<file path="src/rtl/seg7_pkg.sv">
// Shared constants and types for the four-digit seven-segment scan driver.
// Segment codes are active-low, packed g..a (bit 6 = g, bit 0 = a).
package seg7_pkg;

    localparam int unsigned NUM_DIGITS = 4;

    localparam logic [6:0] SEG_BLANK = 7'b1111111;
    localparam logic [3:0] AN_OFF    = 4'b1111;

    localparam logic [6:0] SEG_0 = 7'b1000000;
    localparam logic [6:0] SEG_1 = 7'b1111001;
    localparam logic [6:0] SEG_2 = 7'b0100100;
    localparam logic [6:0] SEG_3 = 7'b0110000;
    localparam logic [6:0] SEG_4 = 7'b0011001;
    localparam logic [6:0] SEG_5 = 7'b0010010;
    localparam logic [6:0] SEG_6 = 7'b0000010;
    localparam logic [6:0] SEG_7 = 7'b1111000;
    localparam logic [6:0] SEG_8 = 7'b0000000;
    localparam logic [6:0] SEG_9 = 7'b0010000;
    localparam logic [6:0] SEG_A = 7'b0001000;
    localparam logic [6:0] SEG_B = 7'b0000011;
    localparam logic [6:0] SEG_C = 7'b1000110;
    localparam logic [6:0] SEG_D = 7'b0100001;
    localparam logic [6:0] SEG_E = 7'b0000110;
    localparam logic [6:0] SEG_F = 7'b0001110;

    typedef enum logic {
        SLOT_BLANK = 1'b0,
        SLOT_DRIVE = 1'b1
    } slot_e;

endpackage

</file>
<file path="src/rtl/seg7_hex_decode.sv">
// Combinational hex nibble to active-low seven-segment decoder.
module seg7_hex_decode
    import seg7_pkg::*;
(
    input  logic [3:0] nibble_i,
    output logic [6:0] seg_o
);

    // Nibble lookup into the shared segment-code table
    always_comb begin
        seg_o = SEG_BLANK;
        case (nibble_i)
            4'h0:    seg_o = SEG_0;
            4'h1:    seg_o = SEG_1;
            4'h2:    seg_o = SEG_2;
            4'h3:    seg_o = SEG_3;
            4'h4:    seg_o = SEG_4;
            4'h5:    seg_o = SEG_5;
            4'h6:    seg_o = SEG_6;
            4'h7:    seg_o = SEG_7;
            4'h8:    seg_o = SEG_8;
            4'h9:    seg_o = SEG_9;
            4'hA:    seg_o = SEG_A;
            4'hB:    seg_o = SEG_B;
            4'hC:    seg_o = SEG_C;
            4'hD:    seg_o = SEG_D;
            4'hE:    seg_o = SEG_E;
            4'hF:    seg_o = SEG_F;
            default: seg_o = SEG_BLANK;
        endcase
    end

endmodule

</file>
<file path="src/rtl/seg7_scan_driver.sv">
// Four-digit multiplexed seven-segment driver with frame-synchronous double buffering.
// Optional build macro LEADING_ZERO_BLANK_EN blanks leading zero digits (digit 0 always shown).
module seg7_scan_driver
    import seg7_pkg::*;
#(
    parameter int unsigned DIGIT_CYCLES = 100000,
    parameter int unsigned BLANK_CYCLES = 1000
) (
    input  logic        clk,
    input  logic        reset,
    input  logic [15:0] value,
    input  logic [3:0]  dp_in,
    input  logic        load,
    output logic [6:0]  seg,
    output logic [3:0]  an,
    output logic        dp,
    output logic        frame_tick
);

    localparam int unsigned CW = (DIGIT_CYCLES > 1) ? $clog2(DIGIT_CYCLES) : 1;
    localparam int unsigned DW = $clog2(NUM_DIGITS);
    localparam logic [CW-1:0] CNT_LAST  = CW'(DIGIT_CYCLES - 1);
    localparam logic [CW-1:0] CNT_BLANK = CW'(BLANK_CYCLES);
    localparam logic [DW-1:0] DIG_LAST  = DW'(NUM_DIGITS - 1);

    logic [CW-1:0] cnt_q, cnt_d;
    logic [DW-1:0] digit_q, digit_d;
    logic [15:0]   disp_val_q, disp_val_d;
    logic [3:0]    disp_dp_q, disp_dp_d;
    logic [15:0]   pend_val_q, pend_val_d;
    logic [3:0]    pend_dp_q, pend_dp_d;
    logic          pend_valid_q, pend_valid_d;
    logic [6:0]    seg_q, seg_d;
    logic [3:0]    an_q, an_d;
    logic          dp_q, dp_d;
    logic          tick_q, tick_d;

    logic          boundary_s;
    slot_e         slot_s;
    logic [3:0]    nibble_s;
    logic [6:0]    dec_seg_s;
    logic          lz_blank_s;

    assign boundary_s = (cnt_q == CNT_LAST) && (digit_q == DIG_LAST);
    assign slot_s     = (cnt_q < CNT_BLANK) ? SLOT_BLANK : SLOT_DRIVE;

    // Select the display nibble for the digit currently being scanned
    always_comb begin
        nibble_s = 4'h0;
        case (digit_q)
            2'd0:    nibble_s = disp_val_q[3:0];
            2'd1:    nibble_s = disp_val_q[7:4];
            2'd2:    nibble_s = disp_val_q[11:8];
            2'd3:    nibble_s = disp_val_q[15:12];
            default: nibble_s = 4'h0;
        endcase
    end

    seg7_hex_decode u_dec (
        .nibble_i (nibble_s),
        .seg_o    (dec_seg_s)
    );

`ifdef LEADING_ZERO_BLANK_EN
    // A digit is suppressed when it and every more-significant nibble are zero
    always_comb begin
        lz_blank_s = 1'b0;
        case (digit_q)
            2'd1:    lz_blank_s = (disp_val_q[15:4] == 12'h000);
            2'd2:    lz_blank_s = (disp_val_q[15:8] == 8'h00);
            2'd3:    lz_blank_s = (disp_val_q[15:12] == 4'h0);
            default: lz_blank_s = 1'b0;
        endcase
    end
`else
    // Every digit is always decoded
    always_comb begin
        lz_blank_s = 1'b0;
    end
`endif

    // Slot counter, digit rotation and frame-synchronous buffer commit
    always_comb begin
        cnt_d        = cnt_q + CW'(1);
        digit_d      = digit_q;
        disp_val_d   = disp_val_q;
        disp_dp_d    = disp_dp_q;
        pend_val_d   = pend_val_q;
        pend_dp_d    = pend_dp_q;
        pend_valid_d = pend_valid_q;
        tick_d       = boundary_s;
        if (cnt_q == CNT_LAST) begin
            cnt_d   = {CW{1'b0}};
            digit_d = digit_q + DW'(1);
        end else begin
            cnt_d   = cnt_q + CW'(1);
        end
        // A load on the boundary itself bypasses the pending buffer
        if (boundary_s) begin
            if (load) begin
                disp_val_d = value;
                disp_dp_d  = dp_in;
            end else if (pend_valid_q) begin
                disp_val_d = pend_val_q;
                disp_dp_d  = pend_dp_q;
            end else begin
                disp_val_d = disp_val_q;
                disp_dp_d  = disp_dp_q;
            end
            pend_valid_d = 1'b0;
        end else if (load) begin
            pend_val_d   = value;
            pend_dp_d    = dp_in;
            pend_valid_d = 1'b1;
        end else begin
            pend_valid_d = pend_valid_q;
        end
    end

    // Next-cycle pin values for the current slot
    always_comb begin
        seg_d = SEG_BLANK;
        an_d  = AN_OFF;
        dp_d  = 1'b1;
        if (slot_s == SLOT_DRIVE) begin
            an_d  = AN_OFF ^ (4'b0001 << digit_q);
            seg_d = lz_blank_s ? SEG_BLANK : dec_seg_s;
            dp_d  = ~disp_dp_q[digit_q];
        end else begin
            an_d  = AN_OFF;
            seg_d = SEG_BLANK;
            dp_d  = 1'b1;
        end
    end

    // State and output registers with synchronous reset
    always_ff @(posedge clk) begin
        if (reset) begin
            cnt_q        <= {CW{1'b0}};
            digit_q      <= {DW{1'b0}};
            disp_val_q   <= 16'h0000;
            disp_dp_q    <= 4'h0;
            pend_val_q   <= 16'h0000;
            pend_dp_q    <= 4'h0;
            pend_valid_q <= 1'b0;
            seg_q        <= SEG_BLANK;
            an_q         <= AN_OFF;
            dp_q         <= 1'b1;
            tick_q       <= 1'b0;
        end else begin
            cnt_q        <= cnt_d;
            digit_q      <= digit_d;
            disp_val_q   <= disp_val_d;
            disp_dp_q    <= disp_dp_d;
            pend_val_q   <= pend_val_d;
            pend_dp_q    <= pend_dp_d;
            pend_valid_q <= pend_valid_d;
            seg_q        <= seg_d;
            an_q         <= an_d;
            dp_q         <= dp_d;
            tick_q       <= tick_d;
        end
    end

    assign seg        = seg_q;
    assign an         = an_q;
    assign dp         = dp_q;
    assign frame_tick = tick_q;

endmodule
</file>
<file path="config.mk">
export PLATFORM = ihp-sg13g2
export DESIGN_NAME = seg7_scan_driver
export DESIGN_NICKNAME = d
export VERILOG_FILES = /design/src/rtl/seg7_pkg.sv /design/src/rtl/seg7_hex_decode.sv /design/src/rtl/seg7_scan_driver.sv
export SDC_FILE = /design/constraint.sdc
export NUM_CORES = 1
export LEC_CHECK = 0
export BUFFER_PORTS_ARGS = -buffer_cell sg13g2_buf_4
export CAP_MARGIN = 20
export CORE_MARGIN = 25
export CORE_UTILIZATION = 54
export CTS_BUF_LIST = sg13g2_buf_2
export CTS_CLUSTER_SIZE = 5
export DETAILED_ROUTE_END_ITERATION = 10
export PLACE_DENSITY = 0.79
export SLEW_MARGIN = 10
export SYNTH_ARGS = -nofsm -noshare
export SYNTH_HDL_FRONTEND = slang
export SYNTH_SLANG_ARGS = --single-unit
export TNS_END_PERCENT = 20
</file>
<file path="constraint.sdc">
create_clock -name clk -period 1.5 [get_ports clk]
set_clock_uncertainty 0.2 [all_clocks]
set_input_delay 0.45 -clock clk [delete_from_list [all_inputs] [get_ports clk]]
set_output_delay 0.45 -clock clk [all_outputs]
set_load 0.01 [all_outputs]
</file>
==> summary.md, run 1 <==
| Metric | Value |
|---|---|
| Num CTS Buffers | 17 |
| Via count | 2823 |
| DRT Pass-1 Iters | 4 |
| Wire length of the first global-routing pass | 17200 um |
| Top delay family on crit path | simple AND/OR/NAND/NOR gates |
| Outcome | finished with violations |
| DRC | 0 |
| Site row count | 29 |
| Initial antenna violation count | 0 |
| GRT Util Overall | 5.80% |
| Antenna Nets Post-Route | 0 |
| CP peak stage delay | 0.26 ns |
| PwrDens | 414 nW/um^2 |
| Setup crit end kind | register |
| Final Slew Violations | 0 |
| Signal arrival time at the worst endpoint | 1.47 ns |
| Initial DRC Count | 149 |
| Post-Syn Instances | 365 |
| Cell variety after synth | 30 |
| Mapped cell area | 6750 sq um |
| Die Y | 162 um |
| Overflow after GRT | 0 |
| CTS tree | built |
| Fillers | 576 |
| Register area share after synthesis | 53.0% |
| Max_slew headroom | 91.0% |
| Final Core Density | 69.1% |
| Synth warn | 1 |
| Multi-input logic area | 2980 sq um |
| Max-cap viol count | 0 |
| Vias/cell | 5.34 |
| Total core area | 12200 sq um |
| Ant. Diodes | 0 |
| Avg WL per Cell | 20.3 um |
| Setup violators final | 0 |
| Worst-margin pin slew | 0.225 ns |
| Leak | 279 nW |
| I/O pin count | 36 |
| RSZ-0062 raised after global routing | true |
| Crit-path slowest cell | and4_2 |
| FMAX | 0.678 GHz |
| Reg clk slew, reported paths | 0.07 ns |
| Final min period | 1.48 ns |
| Synth-to-Final Area Change | 24.6% |
| Final period util | 98.4% |
| Most common cell after layout, fill and taps aside | tiehi |
| Failing checks | fanout limit |
| Worst-path fanout max | 7 |
| Yosys reg bits | 73 |
| CTS sink cnt | 73 |
| Clock buffer depth | 2 |
| Global placement routability congestion | 0.497 |
| VDD IR max | 0.00491 V |
| Worst endpoint required time | 1.50 ns |
| Layout cell share with drive strength beyond 1 | 24.0% |
| CP Cell Sequence | nor4_2 > and3_1 > and4_2 > buf_2 > nor2_1 > nor3_2 |
| Final hold vios | 0 |
| Hold WS | 0.0842 ns |
| Critical path class | reg -> reg |
| Number of global-route vias before repair | 2922 |
| WL Metal4 | 323 um |
| DRT Metal2 WL | 5840 um |
| HPWL Detailed | 8140 um |
| PortBufs | 35 |
| Sequential Area | 3580 sq um |
| Most frequent cells in the layout | tiehi (73), dfrbpq_1 (70), nor2_1 (61), nand2_1 (42), buf_4 (41) |
| Crit path buffers/inverters | 1 |
| Metal3 Wirelength | 4530 um |
| Root buffer cell | buf_2 |
| Starting Density | 55.5% |
| Syn_area_per_cell | 18.5 sq um |
| Max-fanout violation count | 1 |
| Largest net degree at the start of global routing | 17 |
| Total power | 3.48 mW |
| Crit start category | register |
| Worst hold path class | in -> reg |
| Drt total wl | 10700 um |
| # H-tree levels | 4 |
| Worst-Skew Late Latency | 0.32 ns |
| Tap cells | 0 |
| Die area | 26200 sq um |
| Layout net count | 547 |
| Die W | 162 um |
flip-flops by register name, indices dropped and copies added (netlist names):
name,count
pend_dp_q,4
digit_q,2
seg,7
an,4
disp_val_q,16
pend_valid_q,1
cnt_q,17
pend_val_q,16
disp_dp_q,4
frame_tick,1
dp,1
per-stage QoR:
step	TNS (ns)	instance area (sq um)	instances	worst slack [ns]
2_1_floorplan	0	7270	437	0.147
6_report	0	8400	529	0.0242
4_1_cts	-0.00654	8200	529	-0.00654
3_5_place_dp	0	7950	497	0.0254
5_1_grt	-2.39	8400	529	-0.0872
3_3_place_gp	0	7950	497	0.0672
logic make-up after synthesis:
group / count (synthesis) / share of synthesized area (%)
other cells: 1 / 0.108
buf+inv: 27 / 4.36
mux: 27 / 8.74
xor+xnor: 20 / 4.30
compound gates: 27 / 3.71
flops: 73 / 53.0
simple gates: 190 / 25.8
Yosys cell counts (all sizes together):
cell type | n | area (sq um)
nand4 | 8 | 87.1
nand3 | 13 | 118
xor2 | 14 | 203
o21ai | 4 | 36.3
a21oi | 22 | 200
nor2b | 6 | 54.4
and2 | 8 | 72.6
mux4 | 5 | 191
nor3 | 22 | 345
dfrbpq | 73 | 3580
buf | 24 | 278
and3 | 2 | 25.4
nor4 | 1 | 21.8
inv | 3 | 16.3
nor2 | 62 | 454
nand2b | 2 | 18.1
tiehi | 1 | 7.26
xnor2 | 6 | 87.1
and4 | 7 | 105
a221oi | 1 | 14.5
nand3b | 1 | 12.7
or2 | 2 | 18.1
nand2 | 56 | 406
mux2 | 22 | 399
power by group:
| part | switching [mW] | total (mW) | internal (mW) |
|---|---|---|---|
| logic | 0.101 | 0.201 | 0.0997 |
| clock network | 0.423 | 0.657 | 0.234 |
| registers | 0.0136 | 2.62 | 2.61 |
timing repair:
item	in CTS	in global routing
setup buffers	8	2
resized for setup	0	40
setup endpoints to repair	2	52
pin swaps	3	16
hold buffers	0	0
gates cloned	0	0
area by class of cell:
cell class / instances / share of cell area, %
sequential: 73 / 42.6
multi-input combinational: 264 / 35.4
timing repair buffer: 92 / 13.2
tie: 73 / 6.31
clock buffer: 17 / 1.84
clock inverter: 7 / 0.453
inverter: 3 / 0.194
metal layers:
layer / GRT usage (%) / vias up / part of all wire (%)
Metal1: - / 1534 / -
Metal2: 14.8 / 1230 / 54
Metal3: 9.03 / 56 / 42
Metal4: 0 / 3 / 3.0
Metal5: 0 / - / 0.28
worst reg2reg max path, stage delays in order (launching register included):
cell      delay, ns
dfrbpq_2       0.20
nor4_2         0.22
and3_1         0.21
and4_2         0.26
buf_2          0.12
nor2_1         0.06
nor3_2         0.08
worst paths after layout:
kind	to	cells after the start	slack, ns	from
max	disp_val_q[10]	6	0.02	cnt_q[11]
min	digit_q[0]	2	0.08	reset
max reg2reg	disp_val_q[10]	6	0.02	cnt_q[11]
min reg2reg	pend_val_q[7]	2	0.10	pend_val_q[7]
(Power assumes the default switching activity.)
==> run 2: changes to the inputs <==
--- a/config.mk
+++ b/config.mk
@@ -8,13 +8,13 @@
 export BUFFER_PORTS_ARGS = -buffer_cell sg13g2_buf_4
 export CAP_MARGIN = 20
 export CORE_MARGIN = 25
-export CORE_UTILIZATION = 54
+export CORE_UTILIZATION = 55
 export CTS_BUF_LIST = sg13g2_buf_2
 export CTS_CLUSTER_SIZE = 5
 export DETAILED_ROUTE_END_ITERATION = 10
-export PLACE_DENSITY = 0.79
+export PLACE_DENSITY = 0.77
 export SLEW_MARGIN = 10
 export SYNTH_ARGS = -nofsm -noshare
 export SYNTH_HDL_FRONTEND = slang
 export SYNTH_SLANG_ARGS = --single-unit
-export TNS_END_PERCENT = 20
+export TNS_END_PERCENT = 30
==> constraint.sdc (replaced) <==
create_clock -name clk -period 1.61 [get_ports clk]
set_clock_uncertainty 0.2 [all_clocks]
set_input_delay 0.483 -clock clk [delete_from_list [all_inputs] [get_ports clk]]
set_output_delay 0.483 -clock clk [all_outputs]
set_load 0.01 [all_outputs]
==> run 2 against run 1 <==
Effect of this change:
- the run still ends with fanout limit unresolved
- critical path depth increased by 1
- critical path type unchanged
- non-clock buffer count decreased by 15
- sequential share of layout area increased by 1.4 points
- flip-flop and latch count unchanged
- design area decreased by 3.2%
- clock power decreased by 5.5%
- first-iteration DRC count increased by 2.7%
- worst hold slack improved by 0.019 ns
- clock-buffer cell count unchanged
- die area decreased by 1.3%
- via count decreased by 3.4%
- power decreased by 7.3%
==> summary.md, run 2 (synthesis results as in run 1) <==
| Metric | Value |
|---|---|
| Sequential Area | 3580 sq um |
| Max_slew headroom | 90.3% |
| Avg WL per Cell | 20.7 um |
| Final Slew Violations | 0 |
| Initial antenna violation count | 0 |
| R2R cell count | 7 |
| Leak | 258 nW |
| Inst Count DP | 487 |
| HPWL Detailed | 8300 um |
| Outcome | finished with violations |
| PortBufs | 35 |
| Wire length of the first global-routing pass | 17700 um |
| Total core area | 11600 sq um |
| Critical path class | reg -> reg |
| Layout cell share with drive strength beyond 1 | 18.5% |
| Tap cells | 0 |
| Worst-Skew Late Latency | 0.33 ns |
| Most common cell after layout, fill and taps aside | tiehi |
| Largest net degree at the start of global routing | 17 |
| Setup violators final | 0 |
| Worst-margin pin slew | 0.242 ns |
| Crit start category | register |
| I/O pin count | 36 |
| Total power | 3.23 mW |
| Signal arrival time at the worst endpoint | 1.55 ns |
| Most flop-heavy register | cnt_q |
| Antenna Nets Post-Route | 0 |
| WL Metal4 | 125 um |
| Setup crit end kind | register |
| Root buffer cell | buf_2 |
| Final min period | 1.54 ns |
| Die area | 25800 sq um |
| Hold WS | 0.104 ns |
| Overflow after GRT | 0 |
| Max-cap viol count | 0 |
| Vias/cell | 5.30 |
| Starting Density | 58.0% |
| Largest regs | cnt_q x17, disp_val_q x16, pend_val_q x16 |
| RR Endpoint | disp_val_q[11] |
| Worst hold path class | in -> reg |
| Layout net count | 532 |
| Metal3 Wirelength | 4580 um |
| FMAX | 0.649 GHz |
| DRC | 0 |
| Most frequent cells in the layout | tiehi (73), dfrbpq_1 (71), nor2_1 (61), nand2_1 (56), buf_4 (36) |
| Reg clk slew, reported paths | 0.06 ns |
| # hold bufs at CTS | 0 |
| Final hold vios | 0 |
| DRT Metal2 WL | 5930 um |
| Clock buffer depth | 2 |
| GRT Util Overall | 5.90% |
| Via count | 2726 |
| DRT Pass-1 Iters | 4 |
| Initial DRC Count | 153 |
| Worst endpoint required time | 1.62 ns |
| Number of global-route vias before repair | 2948 |
| Ant. Diodes | 0 |
| Hold_sp | reset |
| PwrDens | 397 nW/um^2 |
| Worst-path fanout max | 8 |
| CTS tree | built |
| Multi-input logic area | 2880 sq um |
| CTS sink cnt | 73 |
| Num CTS Buffers | 17 |
| Post-Layout Cell Count | 514 |
| Site row count | 28 |
| Final Core Density | 69.9% |
| Max FFs per register | 17 |
| Hold Path Depth | 2 |
| Hold EP | cnt_q[4] |
| Max-fanout violation count | 1 |
| Drt total wl | 10600 um |
| Reg2reg start | cnt_q[1] |
| VDD IR max | 0.00484 V |
| Die W | 161 um |
| Die Y | 161 um |
| Failing checks | fanout limit |
| R2r setup slk | 0.07 ns |
| Global placement routability congestion | 0.499 |
| Final period util | 95.7% |
| Fillers | 568 |
| Synth-to-Final Area Change | 20.5% |
| # H-tree levels | 4 |
[run 2: repair_timing]
item / CTS / global route
resized for setup: 0 / 7
setup endpoints to repair: 0 / 31
setup buffers: 0 / 3
[run 2: layer usage]
metal   up-vias  GRT usage, %  part of all wire [%]
Metal5        -             0                     0
Metal4        0         0.243                   1.2
Metal3       12          9.30                    43
Metal2     1207          14.7                    56
Metal1     1507             -                     -
[run 2: worst max-delay path by stage]
stage / from / endpoint / slack [ns] / cells after the start
CTS: cnt_q[1] / disp_val_q[7] / 0.05 / 7
global placement: cnt_q[12] / pend_val_q[12] / 0.06 / 7
detailed placement: load / disp_val_q[7] / 0.07 / 8
global route: cnt_q[12] / pend_val_q[6] / -0.02 / 7
finish: cnt_q[1] / disp_val_q[11] / 0.07 / 7
floorplan: cnt_q[0] / disp_val_q[15] / 0.26 / 7
[run 2: power by group]
group          switching, mW  total (mW)  internal [mW]
sequential            0.0110        2.44           2.43
clock                  0.402       0.621          0.218
combinational         0.0866       0.167         0.0802
total                  0.500        3.23           2.73
[run 2: worst max-delay path: stages, from the launching register on]
cell and delay, ns:
dfrbpq_1 0.23, and4_2 0.22, and4_2 0.24, nand4_1 0.11, buf_4 0.11, buf_1 0.14
nor2_1 0.11, nor3_2 0.04
[run 2: per-stage QoR]
step	setup TNS, ns	instance area (sq um)	worst slack, ns
6_report	0	8130	0.0700
5_1_grt	-0.119	8130	-0.0186
4_1_cts	0	8090	0.0501
3_5_place_dp	0	7900	0.0656
3_3_place_gp	0	7900	0.0598
2_1_floorplan	0	7270	0.257
[run 2: final cells by class]
| type | instances | share of cell area [%] |
|---|---|---|
| sequential | 73 | 44.0 |
| multi-input combinational | 264 | 35.5 |
| timing repair buffer | 77 | 11.4 |
| tie | 73 | 6.51 |
| clock buffer | 17 | 1.90 |
| clock inverter | 7 | 0.469 |
| inverter | 3 | 0.201 |
==> run 3: changes to the inputs <==
--- a/config.mk
+++ b/config.mk
@@ -8,11 +8,11 @@
 export BUFFER_PORTS_ARGS = -buffer_cell sg13g2_buf_4
 export CAP_MARGIN = 20
 export CORE_MARGIN = 25
-export CORE_UTILIZATION = 55
+export CORE_UTILIZATION = 60
 export CTS_BUF_LIST = sg13g2_buf_2
 export CTS_CLUSTER_SIZE = 5
 export DETAILED_ROUTE_END_ITERATION = 10
-export PLACE_DENSITY = 0.77
+export PLACE_DENSITY = 0.83
 export SLEW_MARGIN = 10
 export SYNTH_ARGS = -nofsm -noshare
 export SYNTH_HDL_FRONTEND = slang
==> run 3 against run 2 <==
Effect of this change:
- the run still ends with fanout limit unresolved
- critical path type unchanged
- fmax is 2.7% lower
- global-route usage is 0.51 points higher
- largest power group unchanged
- die area is 5.8% lower
- via count is 1.8% higher
- design area is 0.25% higher
- sequential share of layout area is 0.11 points lower
- utilization is 6.1 points higher
- power hardly changed
- critical endpoint is now disp_val_q[13]
- first-iteration DRC count is 18% higher
==> summary.md, run 3 (synthesis results as in run 1) <==
| Metric | Value |
|---|---|
| Starting Density | 62.9% |
| Tap cells | 0 |
| WP depth | 7 |
| Root buffer cell | buf_2 |
| Vias/cell | 5.32 |
| Worst hold path class | in -> reg |
| Synth-to-Final Area Change | 20.8% |
| Antenna Nets Post-Route | 0 |
| Crit start category | register |
| VDD IR max | 0.00302 V |
| CP Cell Sequence | nor4_2 > buf_1 > and3_1 > and4_2 > buf_4 > nor2_1 > nor3_2 |
| Most common cell after layout, fill and taps aside | tiehi |
| Number of global-route vias before repair | 2780 |
| Setup crit end kind | register |
| Worst-margin pin slew | 0.220 ns |
| Top delay family on crit path | simple AND/OR/NAND/NOR gates |
| Worst-path fanout max | 6 |
| Initial DRC Count | 180 |
| Final min period | 1.58 ns |
| Reg clk slew, reported paths | 0.07 ns |
| Drt total wl | 11000 um |
| Layout cell share with drive strength beyond 1 | 17.8% |
| WL Metal4 | 144 um |
| Via count | 2775 |
| Wire length of the first global-routing pass | 17500 um |
| Signal arrival time at the worst endpoint | 1.59 ns |
| Final Core Density | 76.0% |
| DRT Pass-1 Iters | 4 |
| Global placement routability congestion | 0.497 |
| DRC | 0 |
| Final period util | 98.3% |
| Total core area | 10700 sq um |
| CTS sink cnt | 73 |
| Worst-Skew Late Latency | 0.33 ns |
| Crit path buffers/inverters | 2 |
| Critical path class | reg -> reg |
| Overflow after GRT | 0 |
| CTS tree | built |
| Final Slew Violations | 0 |
| FMAX | 0.632 GHz |
| # hold bufs at CTS | 0 |
| Num CTS Buffers | 17 |
| Layout net count | 540 |
| Leak | 195 nW |
| Total power | 3.23 mW |
| Most frequent cells in the layout | tiehi (73), dfrbpq_1 (71), nor2_1 (61), nand2_1 (56), buf_4 (42) |
| Largest net degree at the start of global routing | 17 |
| DRT Metal2 WL | 6550 um |
| Fin area | 8150 sq um |
| Clock buffer depth | 2 |
| I/O pin count | 36 |
| Most flop-heavy register | cnt_q |
| Outcome | finished with violations |
| Site row count | 27 |
| Final hold vios | 0 |
| Die area | 24300 sq um |
| Metal3 Wirelength | 4330 um |
| Max FFs per register | 17 |
| Die Y | 156 um |
| HPWL Detailed | 8400 um |
| Placed standard-cell area | 7840 sq um |
| Crit-path slowest cell | and4_2 |
| Initial antenna violation count | 0 |
| Avg WL per Cell | 21.1 um |
| Hold Path Depth | 2 |
| Max layer used | Metal4 |
| GRT Util Overall | 6.40% |
| Max-cap viol count | 0 |
| CP peak stage delay | 0.25 ns |
| R2R cell count | 7 |
| Die W | 156 um |
| Setup violators final | 0 |
| PortBufs | 35 |
| Max-fanout violation count | 1 |
| Failing checks | fanout limit |
| PwrDens | 396 nW/um^2 |
| Largest regs | cnt_q x17, disp_val_q x16, pend_val_q x16 |
| Max_slew headroom | 91.2% |
| # H-tree levels | 4 |
| Ant. Diodes | 0 |
| Worst endpoint required time | 1.61 ns |
| Setup TNS | 0 ns |
==> run 3: changes by cell type in the layout (fill, tap and decap cells not counted), sizes merged <==
cell,previous run,this run
buf,94,102
==> run 3: repair_timing <==
action	in CTS	in global routing
endpoints found under the setup margin	0	36
setup buffers	0	13
resized for setup	0	7
==> run 3: cell type report <==
cell class / instances / area [sq um]
tie cells: 73 / 530
repair buffers: 85 / 963
flip-flops and latches: 73 / 3580
clock buffers: 17 / 154
inverters: 3 / 16.3
fillers: 497 / 2580
clock inverters: 7 / 38.1
multi-input cells: 264 / 2870
==> run 3: routing by layer <==
layer / vias up / track usage, %
Metal5: - / 0
Metal4: 0 / 0
Metal3: 33 / 9.42
Metal2: 1220 / 17.1
Metal1: 1522 / -
==> run 3: worst paths after layout <==
kind	from	to	slack (ns)
max	cnt_q[11]	disp_val_q[13]	0.03
min	reset	cnt_q[4]	0.09
max reg2reg	cnt_q[11]	disp_val_q[13]	0.03
min reg2reg	pend_val_q[7]	pend_val_q[7]	0.10
==> run 3: per-stage QoR <==
step / hold WS (ns) / instances / setup slack [ns]
2_1_floorplan: 0.0769 / 437 / 0.257
3_3_place_gp: 0.0856 / 485 / 0.0532
3_5_place_dp: 0.0900 / 485 / 0.0267
4_1_cts: 0.0797 / 509 / 0.00417
5_1_grt: 0.0583 / 522 / -0.0529
6_report: 0.0946 / 522 / 0.0267
==> run 3: where the power goes <==
group	total, mW	switching, mW	internal [mW]
Clock	0.620	0.402	0.218
Sequential	2.44	0.0114	2.43
Combinational	0.166	0.0867	0.0791
